**config.mk**
```make
export PLATFORM = ihp-sg13g2
export DESIGN_NAME = axi_rd_arbiter
export DESIGN_NICKNAME = d
export VERILOG_FILES = /design/src/rtl/axi_rd_arbiter_pkg.sv /design/src/rtl/axi_addr_dec.sv /design/src/rtl/axi_rd_arbiter.sv
export SDC_FILE = /design/constraint.sdc
export NUM_CORES = 1
export LEC_CHECK = 0
export ABC_AREA = 1
export ABC_CLOCK_PERIOD_IN_PS = 1370
export BUFFER_PORTS_ARGS = -buffer_cell sg13g2_buf_2
export CORE_ASPECT_RATIO = 1.4
export CORE_MARGIN = 25
export CORE_UTILIZATION = 35
export DETAILED_ROUTE_END_ITERATION = 8
export GPL_TIMING_DRIVEN = 0
export PLACE_DENSITY_LB_ADDON = 0.15
export SLEW_MARGIN = 25
export SYNTH_ARGS = -nofsm -noshare
export SYNTH_HDL_FRONTEND = slang
export SYNTH_HIERARCHICAL = 1
export SYNTH_SLANG_ARGS = --single-unit
```
**constraint.sdc**
```tcl
create_clock -name clk -period 1.37 [get_ports clk]
set_input_delay 0.2055 -clock clk [delete_from_list [all_inputs] [get_ports clk]]
set_output_delay 0.2055 -clock clk [all_outputs]
set_load 0.01 [all_outputs]
```
**src/rtl/axi_rd_arbiter_pkg.sv**
```systemverilog
// Shared types and constants for the two-master AXI read arbiter and its
// address decoder.
package axi_rd_arbiter_pkg;

  typedef enum logic [1:0] {
    ST_IDLE = 2'd0,
    ST_ADDR = 2'd1,
    ST_DATA = 2'd2
  } state_t;

  // Slave-select encodings driven on sel_s
  localparam logic [1:0] SEL_S0  = 2'd0;
  localparam logic [1:0] SEL_S1  = 2'd1;
  localparam logic [1:0] SEL_DEF = 2'd2;

  // 64 KiB regions: the address bits above REGION_LSB pick the slave
  localparam int          REGION_LSB = 16;
  localparam logic [15:0] REGION_S0  = 16'h0000;
  localparam logic [15:0] REGION_S1  = 16'h0001;

endpackage

```
**src/rtl/axi_addr_dec.sv**
```systemverilog
// Combinational region decoder: maps an AXI address onto S0, S1 or the
// default slave. Shared by the read and write paths.
module axi_addr_dec
  import axi_rd_arbiter_pkg::*;
#(
  parameter int ADDR_W = 32
) (
  input  logic [ADDR_W-1:0] addr,
  output logic [1:0]        sel
);

  logic [ADDR_W-1:0] region;

  assign region = addr >> REGION_LSB;

  always_comb begin
    if (region == ADDR_W'(REGION_S0))
      sel = SEL_S0;
    else if (region == ADDR_W'(REGION_S1))
      sel = SEL_S1;
    else
      sel = SEL_DEF;
  end

endmodule

```
**src/rtl/axi_rd_arbiter.sv**
```systemverilog
// Two-master, single-outstanding AXI read arbiter with round-robin grant,
// address-region slave select and burst-length checking.
module axi_rd_arbiter
  import axi_rd_arbiter_pkg::*;
#(
  parameter int ADDR_W = 32,
  parameter int LEN_W  = 4
) (
  input  logic              clk,
  input  logic              rst,
  input  logic [1:0]        arvalid_m,
  input  logic [ADDR_W-1:0] araddr_m0,
  input  logic [ADDR_W-1:0] araddr_m1,
  input  logic [LEN_W-1:0]  arlen_m0,
  input  logic [LEN_W-1:0]  arlen_m1,
  input  logic              arready_s,
  input  logic              rvalid_s,
  input  logic              rready_m,
  input  logic              rlast_s,
  output logic [1:0]        grant,
  output logic [1:0]        sel_s,
  output logic              ar_en,
  output logic              r_en,
  output logic              busy,
  output logic              len_err
);

  state_t            state, state_next;
  logic              last_gnt;   // index of the master served most recently
  logic              win;
  logic [ADDR_W-1:0] win_addr;
  logic [1:0]        win_sel;
  logic [LEN_W-1:0]  len_q;
  logic [LEN_W:0]    beat_cnt;
  logic              ar_hs, r_hs, last_beat;

  // On a tie the master that was not served last wins
  assign win      = (arvalid_m == 2'b11) ? ~last_gnt : arvalid_m[1];
  assign win_addr = win ? araddr_m1 : araddr_m0;

  axi_addr_dec #(.ADDR_W(ADDR_W)) u_dec (
    .addr (win_addr),
    .sel  (win_sel)
  );

  assign ar_hs     = (state == ST_ADDR) && |(arvalid_m & grant) && arready_s;
  assign r_hs      = (state == ST_DATA) && rvalid_s && rready_m;
  assign last_beat = (beat_cnt == {1'b0, len_q});

  assign ar_en = (state == ST_ADDR);
  assign r_en  = (state == ST_DATA);
  assign busy  = (state != ST_IDLE);

  // NOTE: clocked state uses non-blocking assignments so every register
  // samples the pre-edge values regardless of statement order.
  always_ff @(posedge clk or posedge rst) begin
    if (rst) state <= ST_IDLE;
    else     state <= state_next;
  end

  // NOTE: state_next is defaulted first so no path through the case can
  // leave it unassigned and infer a latch.
  always_comb begin
    state_next = state;
    case (state)
      ST_IDLE: if (|arvalid_m)       state_next = ST_ADDR;
      ST_ADDR: if (ar_hs)            state_next = ST_DATA;
      ST_DATA: if (r_hs && rlast_s)  state_next = ST_IDLE;
      default:                       state_next = ST_IDLE;
    endcase
  end

  always_ff @(posedge clk or posedge rst) begin
    if (rst) begin
      grant    <= 2'b00;
      sel_s    <= SEL_S0;
      len_q    <= '0;
      beat_cnt <= '0;
      last_gnt <= 1'b1;
      len_err  <= 1'b0;
    end else begin
      len_err <= 1'b0;
      case (state)
        ST_IDLE: if (|arvalid_m) begin
          grant <= win ? 2'b10 : 2'b01;
          sel_s <= win_sel;
          len_q <= win ? arlen_m1 : arlen_m0;
        end
        ST_ADDR: if (ar_hs) beat_cnt <= '0;
        ST_DATA: if (r_hs) begin
          beat_cnt <= beat_cnt + 1'b1;
          if (rlast_s) begin
            len_err  <= ~last_beat;
            last_gnt <= grant[1];
            grant    <= 2'b00;
            sel_s    <= SEL_S0;
          end else if (last_beat) begin
            // Expected-last beat without RLAST: flag it, keep draining
            len_err <= 1'b1;
          end
        end
        default: ;
      endcase
    end
  end

endmodule

```
Yosys cells after proc, flatten, opt, wreduce, memory -nomap -nowiden --
Cells that the tools add are included.
Word-level totals: flip-flop bits (word level) 17, bits in latches 0, RAM bits 0, memory bits (read-only) 0, logic and storage cells 61, memories kept 0
Cells by class: add/subtract/negate cells 1, multipliers 0, div/mod/pow operators 0, order comparisons 0, equality and inequality tests 10, shifts and indexed selects 0, multiplexer cells 23, bitwise operators 3, reduce and logical (&&, ||, !) cells 17
Operators by type and width (number):
- 32-bit logical NOT | 1
- 32-bit 2-to-1 mux | 1
- 2-bit 2-to-1 mux | 10
- 16-bit by 1-bit equality test with 1-bit output (second input constant) | 1
- 5-bit 2-to-1 mux | 2
- 5-bit case mux with 2 select lines | 1
- 3-bit AND reduction | 3
- 2-bit case mux with 2 select lines | 2
- 2-bit by 1-bit != test with 1-bit output (second input constant) | 3
- 2-bit case mux with 3 select lines | 1
- 2-bit nonzero test | 3
- 5-bit by 1-bit adder with 5-bit output (second input constant) | 1
- 5-bit by 4-bit equality test with 1-bit output | 1
- 1-bit logical AND | 5
- 1-bit 2-to-1 mux | 5
- 2-bit equality test (second input constant) | 2
- 4-bit 2-to-1 mux | 1
- 2-bit != test (second input constant) | 2
- 4-bit AND reduction | 1
- 2-bit OR reduction | 2
- 2-bit bitwise AND | 1
- 2-bit by 1-bit equality test with 1-bit output (second input constant) | 1
- 2-bit logical NOT | 1
- 1-bit NOT | 2
- 2-bit AND reduction | 1

Longest topological paths before layout --
Gate-level depths: netlist (run 1).
depth after elaboration 8, mapped depth 11

By module --
The synthesis (run 1) kept the hierarchy.
Modules (own cells, without submodules):
- axi_rd_arbiter | instances 1, cells an instance 147, area each 2253.3 µm², seq. area each 832.8 µm²
- axi_addr_dec | instances 1, cells an instance 16, area each 157.9 µm², seq. area each 0.0 µm²

Least setup slack after synthesis (run 1) --
OpenSTA, ideal clock, no wires.
path type input to register, start point input port arvalid_m[1], end point register sel_s[0], arrival 1078 ps, required time 1253 ps, setup slack 176 ps, stages on the path 11, path buffers 1, cells stage by stage inv_1 a21oi_2 buf_8 mux2_1 nor2_2 nand2_2 nor2_2 nand2_2 nor2b_2 nand2_1 nand2_1
Between the ends: cells in the longest elaborated chain, start to end 8, elaborated cells between the ends (all ways) 12
Ends and longest elaborated chain:
- start: declaration | RTL line axi_rd_arbiter.sv:11 | input logic [1:0] arvalid_m,
- 2-bit equality test | RTL line axi_rd_arbiter.sv:38 | assign win = (arvalid_m == 2'b11) ? ~last_gnt : arvalid_m[1];
- 1-bit 2-to-1 mux (*) | RTL line axi_rd_arbiter.sv:38
- 32-bit 2-to-1 mux (*) | RTL line axi_rd_arbiter.sv:39 | assign win_addr = win ? araddr_m1 : araddr_m0;
- named net win_addr[22] | RTL line axi_rd_arbiter.sv:31 | logic [ADDR_W-1:0] win_addr;
- 16-bit by 1-bit equality test with 1-bit output | RTL line axi_addr_dec.sv:19 | else if (region == ADDR_W'(REGION_S1))
- 2-bit 2-to-1 mux | RTL line axi_addr_dec.sv:19
- 2-bit 2-to-1 mux (*) | RTL line axi_addr_dec.sv:17 | if (region == ADDR_W'(REGION_S0))
- named net win_sel[0] | RTL line axi_rd_arbiter.sv:32 | logic [1:0] win_sel;
- 2-bit 2-to-1 mux (*) | RTL line axi_rd_arbiter.sv:84 | ST_IDLE: if (|arvalid_m) begin
- 2-bit case mux with 2 select lines (*) | RTL line axi_rd_arbiter.sv:83 | case (state)
- end signal: assignment | RTL line axi_rd_arbiter.sv:86 | sel_s <= win_sel;
- end: declaration | RTL line axi_rd_arbiter.sv:21 | output logic [1:0] sel_s,
Mark *: on every way through the listed nets, which the timed path passes. The rest lies on a longest branch. The select of a mux whose other input is x is not followed. A chain may end at the register's enable or synchronous reset.

Final worst setup path (run 1) --
start point register last_gnt, end point register sel_s[0]
Between the ends: cells in the longest elaborated chain, start to end 8, elaborated cells between the ends (all ways) 9
Ends and longest elaborated chain:
- start: declaration | RTL line axi_rd_arbiter.sv:29 | logic last_gnt;
- start signal: assignment | RTL line axi_rd_arbiter.sv:94 | last_gnt <= grant[1];
- 1-bit NOT (*) | RTL line axi_rd_arbiter.sv:38
- 1-bit 2-to-1 mux (*) | RTL line axi_rd_arbiter.sv:38
- 32-bit 2-to-1 mux (*) | RTL line axi_rd_arbiter.sv:39
- named net win_addr[20] | RTL line axi_rd_arbiter.sv:31
- 16-bit by 1-bit equality test with 1-bit output | RTL line axi_addr_dec.sv:19
- 2-bit 2-to-1 mux | RTL line axi_addr_dec.sv:19
- 2-bit 2-to-1 mux (*) | RTL line axi_addr_dec.sv:17
- named net win_sel[0] | RTL line axi_rd_arbiter.sv:32
- 2-bit 2-to-1 mux (*) | RTL line axi_rd_arbiter.sv:84
- 2-bit case mux with 2 select lines (*) | RTL line axi_rd_arbiter.sv:83
Marks and branches as above.

==> results of run 1 <==
==> worst register-to-register path, stage by stage, from the launching register on <==
cell,delay (ns)
sg13g2_dfrbpq_1,0.19
sg13g2_inv_1,0.05
sg13g2_a21oi_2,0.10
sg13g2_buf_2,0.15
sg13g2_buf_8,0.10
sg13g2_mux2_1,0.17
sg13g2_nor2_2,0.07
sg13g2_nand2_2,0.05
sg13g2_nor2_2,0.08
sg13g2_nand2_2,0.05
sg13g2_nor2b_2,0.04
sg13g2_nand2_1,0.05
sg13g2_nand2_1,0.04
==> placed cells by master, fill, tap and decap left out, types with 2 or more instances in the layout <==
master           instances
sg13g2_a22oi_1           4
sg13g2_buf_8             2
sg13g2_mux2_1           16
sg13g2_xnor2_1           2
sg13g2_nand2_2           6
sg13g2_nand2b_1          3
sg13g2_nor3_1            2
sg13g2_nor2_2            9
sg13g2_o21ai_1           8
sg13g2_dfrbpq_1         17
sg13g2_inv_1            24
sg13g2_nor2b_1           2
sg13g2_buf_1             2
sg13g2_nand3_1           4
sg13g2_buf_2            56
sg13g2_buf_4             6
sg13g2_a21oi_1           8
sg13g2_nor2_1            7
sg13g2_nand2_1          29
==> where the power goes <==
group	internal, mW	switching (mW)
clock	0.140	0.119
combinational	0.302	0.332
sequential	0.919	0.0880
total	1.36	0.539
==> timing repair <==
item,4_1_cts,5_1_grt
cloned,0,0
resized for setup,1,1
endpoints found under the setup margin,2,2
setup buffers,1,0
hold buffers,0,0
pin swaps,1,2
==> worst min-delay path by stage <==
stage | endpoint | depth (start not counted)
after floorplan | last_gnt$_DFFE_PP1P_ | 2
after global placement | sel_s[0]$_DFFE_PP0P_ | 2
after detailed placement | last_gnt$_DFFE_PP1P_ | 2
after CTS | len_q[0]$_DFFE_PP0P_ | 3
after global routing | len_q[3]$_DFFE_PP0P_ | 3
final | len_q[1]$_DFFE_PP0P_ | 3
==> registers in the layout, summed over array words and instances, names as in the netlist <==
name,count
grant,2
len_q,4
beat_cnt,5
sel_s,2
last_gnt,1
state,2
len_err,1
==> layer usage <==
metal / up-vias / global-route usage, % / share of wire (%)
Metal4: 0 / 0.116 / 1.8
Metal1: 621 / - / -
Metal2: 472 / 11.4 / 50
Metal3: 8 / 7.54 / 48
Metal5: - / 0 / 0
==> final cells by class <==
class	count	area, sq um	area share (%)
Sequential cell	17	833	30.6
Clock inverter	3	16.3	0.600
Clock buffer	5	72.6	2.66
Buffer	2	47.2	1.73
Inverter	22	125	4.60
Timing Repair Buffer	59	537	19.7
Multi-Input combinational cell	105	1090	40.1
==> per-stage QoR <==
stage	area [sq um]	setup WS (ns)
floorplan	2100	0.233
global placement	2600	0.0195
detailed placement	2620	-0.232
CTS	2720	0.0567
global route	2720	0.00163
finish	2720	0.128
==> results_dict.tcl, run 1 <==
set metrics [dict create \
    synth_warnings 4 \
    antenna_found_initial 0 \
    via_count 1101 \
    fillCellCount 352 \
    post_route_cells_drive_above_1_share_pct 38.5 \
    fin_setup_tns_ns 0 \
    viasPerCell 5.17 \
    num_tapcells 0 \
    clock_tree_from_tritoncts "built" \
    max_slew_headroom_pct 85.0 \
    metal4_wirelength_from_detailed_routing_um 92 \
    critPathRequiredTime_ns 1.44 \
    clk-insertion-delay-late_ns 0.19 \
    final_nets 292 \
    detailedPlacementHpwl_mm 4.51 \
    io_buffer_count 55 \
    vdd.ir_drop.worst_mv 6.33 \
    synthToLayoutAreaGrowth_pct 29.8 \
    final-setup-viol-count 0 \
    slew_violations 0 \
    placeableCoreArea_sq_um 5630 \
    grt_max_degree 9 \
    clock-sinks 17 \
    hold_class "in -> reg" \
    cts.reportedPaths.clkPinSlew_ns 0.04 \
    worst-path-buf-inv 3 \
    reg2reg_depth 12 \
    total_power_mw 1.90 \
    status "finished clean" \
    timing_worst_slew_pin_value_ns 0.375 \
    timing.critical_path.slowest_cell_delay_ns 0.19 \
    number_of_cells_on_the_critical_path 12 \
    design.portCount 88 \
    fmaxAchievable_mhz 805 \
    detailedRoute.firstIterationViolations 38 \
    p_leak_nw 195 \
    period_share_pct 90.7 \
    hold_slack_ns 0.191 \
    clockRootBuffer "sg13g2_buf_4" \
    path_max_fanout 5 \
    cap_violations 0 \
    grt_remaining_overflow 0 \
    power_density_nw_per_um2 698 \
    grt.total_usage_pct 4.63 \
    final_core_util_pct 48.3 \
    final_cells 213 \
    postSynthNetCount 226 \
    rsz0062_at_grt "false" \
    setup.worst_path.class "reg -> reg" \
    die_area_sq_um 16300 \
    start_point_of_the_worst_hold_path "arlen_m0[1]" \
    rrSetupSlack_ns 0.13 \
    gp_congestion 0.575 \
    dp_cells 204 \
    diodes 0 \
    grt_first_pass_wirelength_mm 8.09 \
    cpMaxStageDelayCell "sg13g2_dfrbpq_1" \
    cts_buffers 5 \
    gate_count_after_technology_mapping 146 \
    clock_tree.htree_level_count 2 \
    drt-total-wl_mm 5.19 \
    finalWorstPathRequiredPeriod_ns 1.24 \
    critical_path.reg2reg.endpoint "sel_s[0]$_DFFE_PP0P_" \
    drt.antenna.violating_nets 0 \
    worstSetupStartpointType "register" \
    clockBufferDepth 2 \
    drt_first_pass_iters 4 \
    wl_metal2_mm 2.62 \
    row_count 23 \
    worstPathArrival_ns 1.32 \
    metal3_wirelength_mm 2.48 \
    wire_per_inst_um 24.4 \
    path_cells "inv_1, a21oi_2, buf_2, buf_8, mux2_1, nor2_2, nand2_2, nor2_2, nand2_2, nor2b_2, nand2_1, nand2_1" \
    grt_pass1_vias 1202 \
    timing.clock.skew_ns 0.00295 \
    die_w_um 115 \
    crit_path_end_kind "register" \
    timing_hold_violations_final 0 \
    chipHeight_um 142 \
    r2r_start "last_gnt$_DFFE_PP1P_" \
    initial_utilization_pct 37.2 \
    postSynthAreaPerCell_sq_um 14.4 \
    route.detailed.drc 0 \
    worstSetupEndpoint "sel_s[0]$_DFFE_PP0P_" \
    cp-startpoint "last_gnt$_DFFE_PP1P_" \
    synthesized_cell_area_sq_um 2100 \
    fanout_violations 0 \
    worst_path_dominant_cell_family "simple AND/OR/NAND/NOR gates" \
]
(Power assumes the default switching activity.)
==> run 2: changes to the inputs <==
Settings changed: CELL_PAD_IN_SITES_DETAIL_PLACEMENT set to 0, CELL_PAD_IN_SITES_GLOBAL_PLACEMENT set to 1, CORE_UTILIZATION 35 to 33.
==> run 2 against run 1 <==
Effect of this change: hold slack got worse by 0.00079 ns; global-route usage fell by 0.080 points; first-iteration DRC count rose by 26%; non-clock buffer count rose by 1; sequential power barely moved; via count fell by 0.54%; flip-flop and latch count did not move; critical path depth did not move; total power rose by 1.4%; critical endpoint unchanged; sequential share of layout area fell by 0.10 points.
==> results_dict.tcl, run 2 (same netlist as run 1, synthesis figures left out) <==
set metrics [dict create \
    largest_register_ff_count 5 \
    power_frac_comb_pct 33.7 \
    vdd.ir_drop.worst_mv 19.2 \
    grt_first_pass_wirelength_mm 8.19 \
    gp_congestion 0.568 \
    timing_worst_slew_pin_value_ns 0.434 \
    worstPathArrival_ns 1.31 \
    finalWorstPathRequiredPeriod_ns 1.24 \
    final-setup-viol-count 0 \
    cpMaxStageDelayCell "sg13g2_dfrbpq_1" \
    antenna_found_initial 0 \
    status "finished clean" \
    timing.critical_path.slowest_cell_delay_ns 0.19 \
    io_buffer_count 55 \
    rsz0062_at_grt "false" \
    leading_cell_type_in_the_layout_fill_and_taps_excluded "sg13g2_buf_2" \
    clk-insertion-delay-late_ns 0.19 \
    cts.reportedPaths.clkPinSlew_ns 0.04 \
    total_power_mw 1.93 \
    fin_setup_tns_ns 0 \
    largest-register "beat_cnt" \
    period_share_pct 90.5 \
    worstSetupStartpointType "register" \
    drt_first_pass_iters 4 \
    path_cells "inv_1, a21oi_2, buf_8, buf_4, mux2_1, nor2_2, nand2_2, nor2_2, nand2_2, nor2b_2, nand2_1, nand2_1" \
    clock-sinks 17 \
    detailedRoute.firstIterationViolations 48 \
    dp_cells 204 \
    timing_hold_violations_final 0 \
    grt_remaining_overflow 0 \
    row_count 24 \
    route.detailed.drc 0 \
    clockBufferDepth 2 \
    intPower_mw 1.36 \
    multi_input_area_sq_um 1090 \
    fmaxAchievable_mhz 807 \
    power_density_nw_per_um2 705 \
    viasPerCell 5.12 \
    detailedPlacementHpwl_mm 4.72 \
    drt-total-wl_mm 5.52 \
    final_core_util_pct 45.1 \
    clock_tree.htree_level_count 2 \
    clockPowerShare_pct 13.8 \
    critPathRequiredTime_ns 1.44 \
    grt_pass1_vias 1199 \
    clockRootBuffer "sg13g2_buf_4" \
    path_max_fanout 8 \
    wire_per_inst_um 25.8 \
    die_w_um 117 \
    placed_cell_area_sq_um 2620 \
    placeableCoreArea_sq_um 6050 \
    grt.total_usage_pct 4.55 \
    pre_cts_slack_ns -0.225 \
    p_leak_nw 219 \
    timing.clock.skew_ns 0.00348 \
    fillCellCount 394 \
    sequential_cell_area_sq_um 833 \
    die_area_sq_um 16900 \
    setup.worst_path.class "reg -> reg" \
    max_slew_headroom_pct 82.7 \
    hold_slack_ns 0.190 \
    total_switching_power_uw 563 \
    stdcell_area_sq_um 2730 \
    final_cells 214 \
    drt.antenna.violating_nets 0 \
    post_route_cells_drive_above_1_share_pct 38.8 \
    largest_registers "beat_cnt x5, len_q x4" \
    grt_max_degree 9 \
    synthToLayoutAreaGrowth_pct 30.3 \
    via_count 1095 \
    crit_path_end_kind "register" \
    clock_tree_from_tritoncts "built" \
    final_nets 293 \
    cts_buffers 5 \
    diodes 0 \
    hold_class "in -> reg" \
    fanout_violations 0 \
    power_frac_seq_pct 52.4 \
    chipHeight_um 144 \
    slew_violations 0 \
    design.portCount 88 \
    post-route-worst-setup-slack_ns 0.131 \
    postCtsHoldBufs 0 \
    initial_utilization_pct 34.7 \
    switching_share_pct 29.2 \
    final_cell_mix "sg13g2_buf_2, sg13g2_nand2_1, sg13g2_inv_1, sg13g2_dfrbpq_1, sg13g2_mux2_1" \
    num_tapcells 0 \
    cap_violations 0 \
]
[run 2: changes by cell type in the layout (fill, tap and decap cells not counted)]
cell | before | now
sg13g2_buf_2 | 56 | 57
[run 2: layout make-up]
cell class	count	area share (%)
multi-input cells	105	40.0
flip-flops and latches	17	30.5
repair buffers	60	20.0
inverters	22	4.58
clock buffers	5	2.66
plain buffers	2	1.73
clock inverters	3	0.598
[run 2: path summary, 6_finish.rpt]
path                                      start                 endpoint  slack [ns]  cells past startpoint
hold / removal                      arlen_m0[1]     len_q[1]$_DFFE_PP0P_        0.19                      3
max in group asynchronous                   rst  beat_cnt[3]$_DFFE_PP0P_        0.52                      4
setup / recovery           last_gnt$_DFFE_PP1P_     sel_s[0]$_DFFE_PP0P_        0.13                     12
setup reg to reg           last_gnt$_DFFE_PP1P_     sel_s[0]$_DFFE_PP0P_        0.13                     12
hold reg to reg            sel_s[0]$_DFFE_PP0P_     sel_s[0]$_DFFE_PP0P_        0.29                      2
min in group asynchronous                   rst  beat_cnt[1]$_DFFE_PP0P_        0.28                      2
[run 2: per-layer routing]
metal	global-route usage (%)	routed length, um	share of wire [%]	vias to the layer above
Metal5	0	0	0	-
Metal2	11.9	3230	58	468
Metal1	-	-	-	621
Metal3	6.83	2260	41	6
Metal4	0	42	0.76	0
[run 2: repair_timing]
action	in CTS	in global routing
setup endpoints to repair	2	2
cloned	0	0
setup buffers	2	0
pin swaps	1	0
resized for setup	1	3
[run 2: critical path, delay by kind of cell (launching register included)]
kind / cells / cell delay, ns
AND/OR/NAND/NOR: 7 / 0.42
buffers and inverters: 3 / 0.26
flip-flops: 1 / 0.19
multiplexers: 1 / 0.17
AO/OA/AOI/OAI: 1 / 0.10
[run 2: power groups by stage]
| stage | clock [mW] | combinational (mW) | sequential, mW |
|---|---|---|---|
| detailed placement | 0 | 0.639 | 1.02 |
| finish | 0.267 | 0.650 | 1.01 |
| CTS | 0.272 | 0.650 | 1.01 |
| global placement | 0 | 0.624 | 1.02 |
| floorplan | 0 | 0.427 | 1.00 |
| global route | 0.298 | 0.734 | 1.03 |
==> run 3: changes to the inputs <==
Settings changed: ABC_CLOCK_PERIOD_IN_PS 1370 to 1000, CORE_UTILIZATION 33 to 30.
Clock period 1.37 ns to 1 ns, I/O delays scaled along.
==> run 3 against run 2 <==
Effect of this change: the run now ends with setup timing unresolved; critical path depth is the same; clock power grew 34%; via count rose by 0.91%; total power increased by 42%; first-iteration DRC count fell by 2.1%; final cell count rose by 4.7%; sequential share of layout area decreased by 1.6 points; clock skew is 0.0011 ns higher; design area up 5.9%; maximum frequency up 7.7%; register-to-register slack worse by 0.28 ns; hold slack worse by 0.052 ns.
==> results_dict.tcl, run 3 (same netlist as run 1, synthesis figures left out) <==
set metrics [dict create \
    status "complete, but fails checks" \
    failed_checks "setup timing" \
    placeableCoreArea_sq_um 6620 \
    finalWorstPathRequiredPeriod_ns 1.15 \
    fmaxAchievable_mhz 869 \
    cts_buffers 5 \
    post_route_cells_drive_above_1_share_pct 42.0 \
    worst-path-buf-inv 3 \
    total_switching_power_uw 773 \
    die_area_sq_um 18000 \
    metal3_wirelength_mm 2.02 \
    clock_tree.htree_level_count 2 \
    slew_violations 0 \
    wl_metal2_mm 3.31 \
    clockRootBuffer "sg13g2_buf_4" \
    chipHeight_um 149 \
    num_tapcells 0 \
    worstSetupStartpointType "register" \
    grt_pass1_vias 1183 \
    grt_first_pass_wirelength_mm 7.88 \
    clockBufferDepth 2 \
    antenna_found_initial 0 \
    rsz0062_at_grt "true" \
    viasPerCell 4.93 \
    critPathRequiredTime_ns 1.07 \
    reg2reg_depth 12 \
    worstPathArrival_ns 1.22 \
    drt_first_pass_iters 4 \
    leading_cell_type_in_the_layout_fill_and_taps_excluded "sg13g2_buf_2" \
    final_nets 303 \
    final-setup-viol-count 2 \
    path_cells "inv_2, a21oi_2, buf_2, buf_8, mux2_1, nor2_2, nand2_2, nor2_2, nand2_2, nor2b_2, nand2_1, nand2_1" \
    diodes 0 \
    cpMaxStageDelayCell "sg13g2_dfrbpq_2" \
    worst_path_dominant_cell_family "simple AND/OR/NAND/NOR gates" \
    via_count 1105 \
    detailedPlacementHpwl_mm 4.65 \
    period_share_pct 115 \
    switching_share_pct 28.3 \
    initial_utilization_pct 31.7 \
    metal4_wirelength_from_detailed_routing_um 42 \
    wire_per_inst_um 24.0 \
    intPower_mw 1.96 \
    max_slew_headroom_pct 90.9 \
    cts.reportedPaths.clkPinSlew_ns 0.04 \
    setup.worst_path.class "reg -> reg" \
    timing.clock.skew_ns 0.00462 \
    largest_registers "beat_cnt x5, len_q x4" \
    row_count 25 \
    largest_register_ff_count 5 \
    p_leak_nw 245 \
    path_max_fanout 5 \
    die_w_um 121 \
    gp_congestion 0.523 \
    power_density_nw_per_um2 943 \
    grt_remaining_overflow 0 \
    power_frac_comb_pct 35.8 \
    pre_cts_slack_ns -0.508 \
    cap_violations 0 \
    hold_class "in -> reg" \
    post-route-worst-setup-slack_ns -0.151 \
    grt_max_degree 9 \
    crit_path_end_kind "register" \
    clock_tree_from_tritoncts "built" \
    start_point_of_the_worst_hold_path "arlen_m1[3]" \
    route.detailed.drc 0 \
    design.portCount 88 \
    critical_path.reg2reg.endpoint "sel_s[0]$_DFFE_PP0P_" \
    min_delay_path_depth 3 \
    timing_hold_violations_final 0 \
    final_core_util_pct 43.7 \
    synthToLayoutAreaGrowth_pct 38.0 \
    vdd.ir_drop.worst_mv 25.9 \
    hold_slack_ns 0.139 \
    io_buffer_count 55 \
    power_frac_seq_pct 51.1 \
    placed_cell_area_sq_um 2620 \
    drt-total-wl_mm 5.38 \
    clk-insertion-delay-late_ns 0.19 \
    timing_worst_slew_pin_value_ns 0.227 \
    drt.antenna.violating_nets 0 \
    largest-register "beat_cnt" \
    fanout_violations 0 \
    hold-path-endpoint "len_q[3]$_DFFE_PP0P_" \
    grt.total_usage_pct 4.22 \
    clockPowerShare_pct 13.1 \
    rrSetupSlack_ns -0.15 \
    clock-sinks 17 \
    final_cell_mix "sg13g2_buf_2, sg13g2_nand2_1, sg13g2_inv_1, sg13g2_mux2_1, sg13g2_dfrbpq_1" \
    r2r_start "last_gnt$_DFFE_PP1P_" \
    detailedRoute.firstIterationViolations 47 \
    fin_setup_tns_ns -0.289 \
    stdcell_area_sq_um 2890 \
    postCtsHoldBufs 0 \
    timing.critical_path.slowest_cell_delay_ns 0.19 \
]
[run 3: cell types whose count changed in the layout (fill, tap and decap cells not counted), sizes merged]
cell | previous run | this run
buf | 67 | 77
[run 3: final cells by class]
type,instances,area (sq um)
Clock inverter,3,16.3
Timing Repair Buffer,70,673
Multi-Input combinational cell,105,1120
Buffer,2,47.2
Fill cell,441,3730
Sequential cell,17,836
Clock buffer,5,72.6
Inverter,22,129
[run 3: stage by stage]
step                      instances  total power, mW
after floorplan                 146             1.96
after global placement          201             2.25
after detailed placement        204             2.27
after CTS                       216             2.68
after global routing            224             2.92
final                           224             2.73
[run 3: tightest hold or removal path: stages]
cell            delay [ns]
sg13g2_buf_2          0.06
sg13g2_inv_1          0.03
sg13g2_o21ai_1        0.05
[run 3: timing repair]
action | in CTS | in global routing
gates resized for setup | 8 | 8
endpoints found under the hold margin | 0 | 0
pin swaps | 7 | 6
endpoints found under the setup margin | 2 | 11
setup buffers | 4 | 8
[run 3: worst max path at each step]
stage,depth (start not counted),slack (ns),endpoint,startpoint
floorplan,11,-0.1,sel_s[0]$_DFFE_PP0P_,last_gnt$_DFFE_PP1P_
global placement,12,-0.26,sel_s[0]$_DFFE_PP0P_,arvalid_m[1]
detailed placement,13,-0.51,sel_s[0]$_DFFE_PP0P_,arvalid_m[1]
CTS,12,-0.17,sel_s[0]$_DFFE_PP0P_,last_gnt$_DFFE_PP1P_
global route,12,-0.24,sel_s[0]$_DFFE_PP0P_,last_gnt$_DFFE_PP1P_
finish,12,-0.15,sel_s[0]$_DFFE_PP0P_,last_gnt$_DFFE_PP1P_
[run 3: power by group through the flow]
stage	registers (mW)	logic, mW	clock network (mW)
floorplan	1.38	0.586	0
global placement	1.40	0.850	0
detailed placement	1.40	0.865	0
CTS	1.39	0.918	0.367
global route	1.42	1.10	0.397
finish	1.39	0.977	0.358
[run 3: layer usage]
metal   track usage [%]  vias to the layer above  part of all wire (%)
Metal2             11.4                      454                    62
Metal3             6.04                       10                    38
Metal1                -                      641                     -
Metal5                0                        -                     0
Metal4                0                        0                  0.78
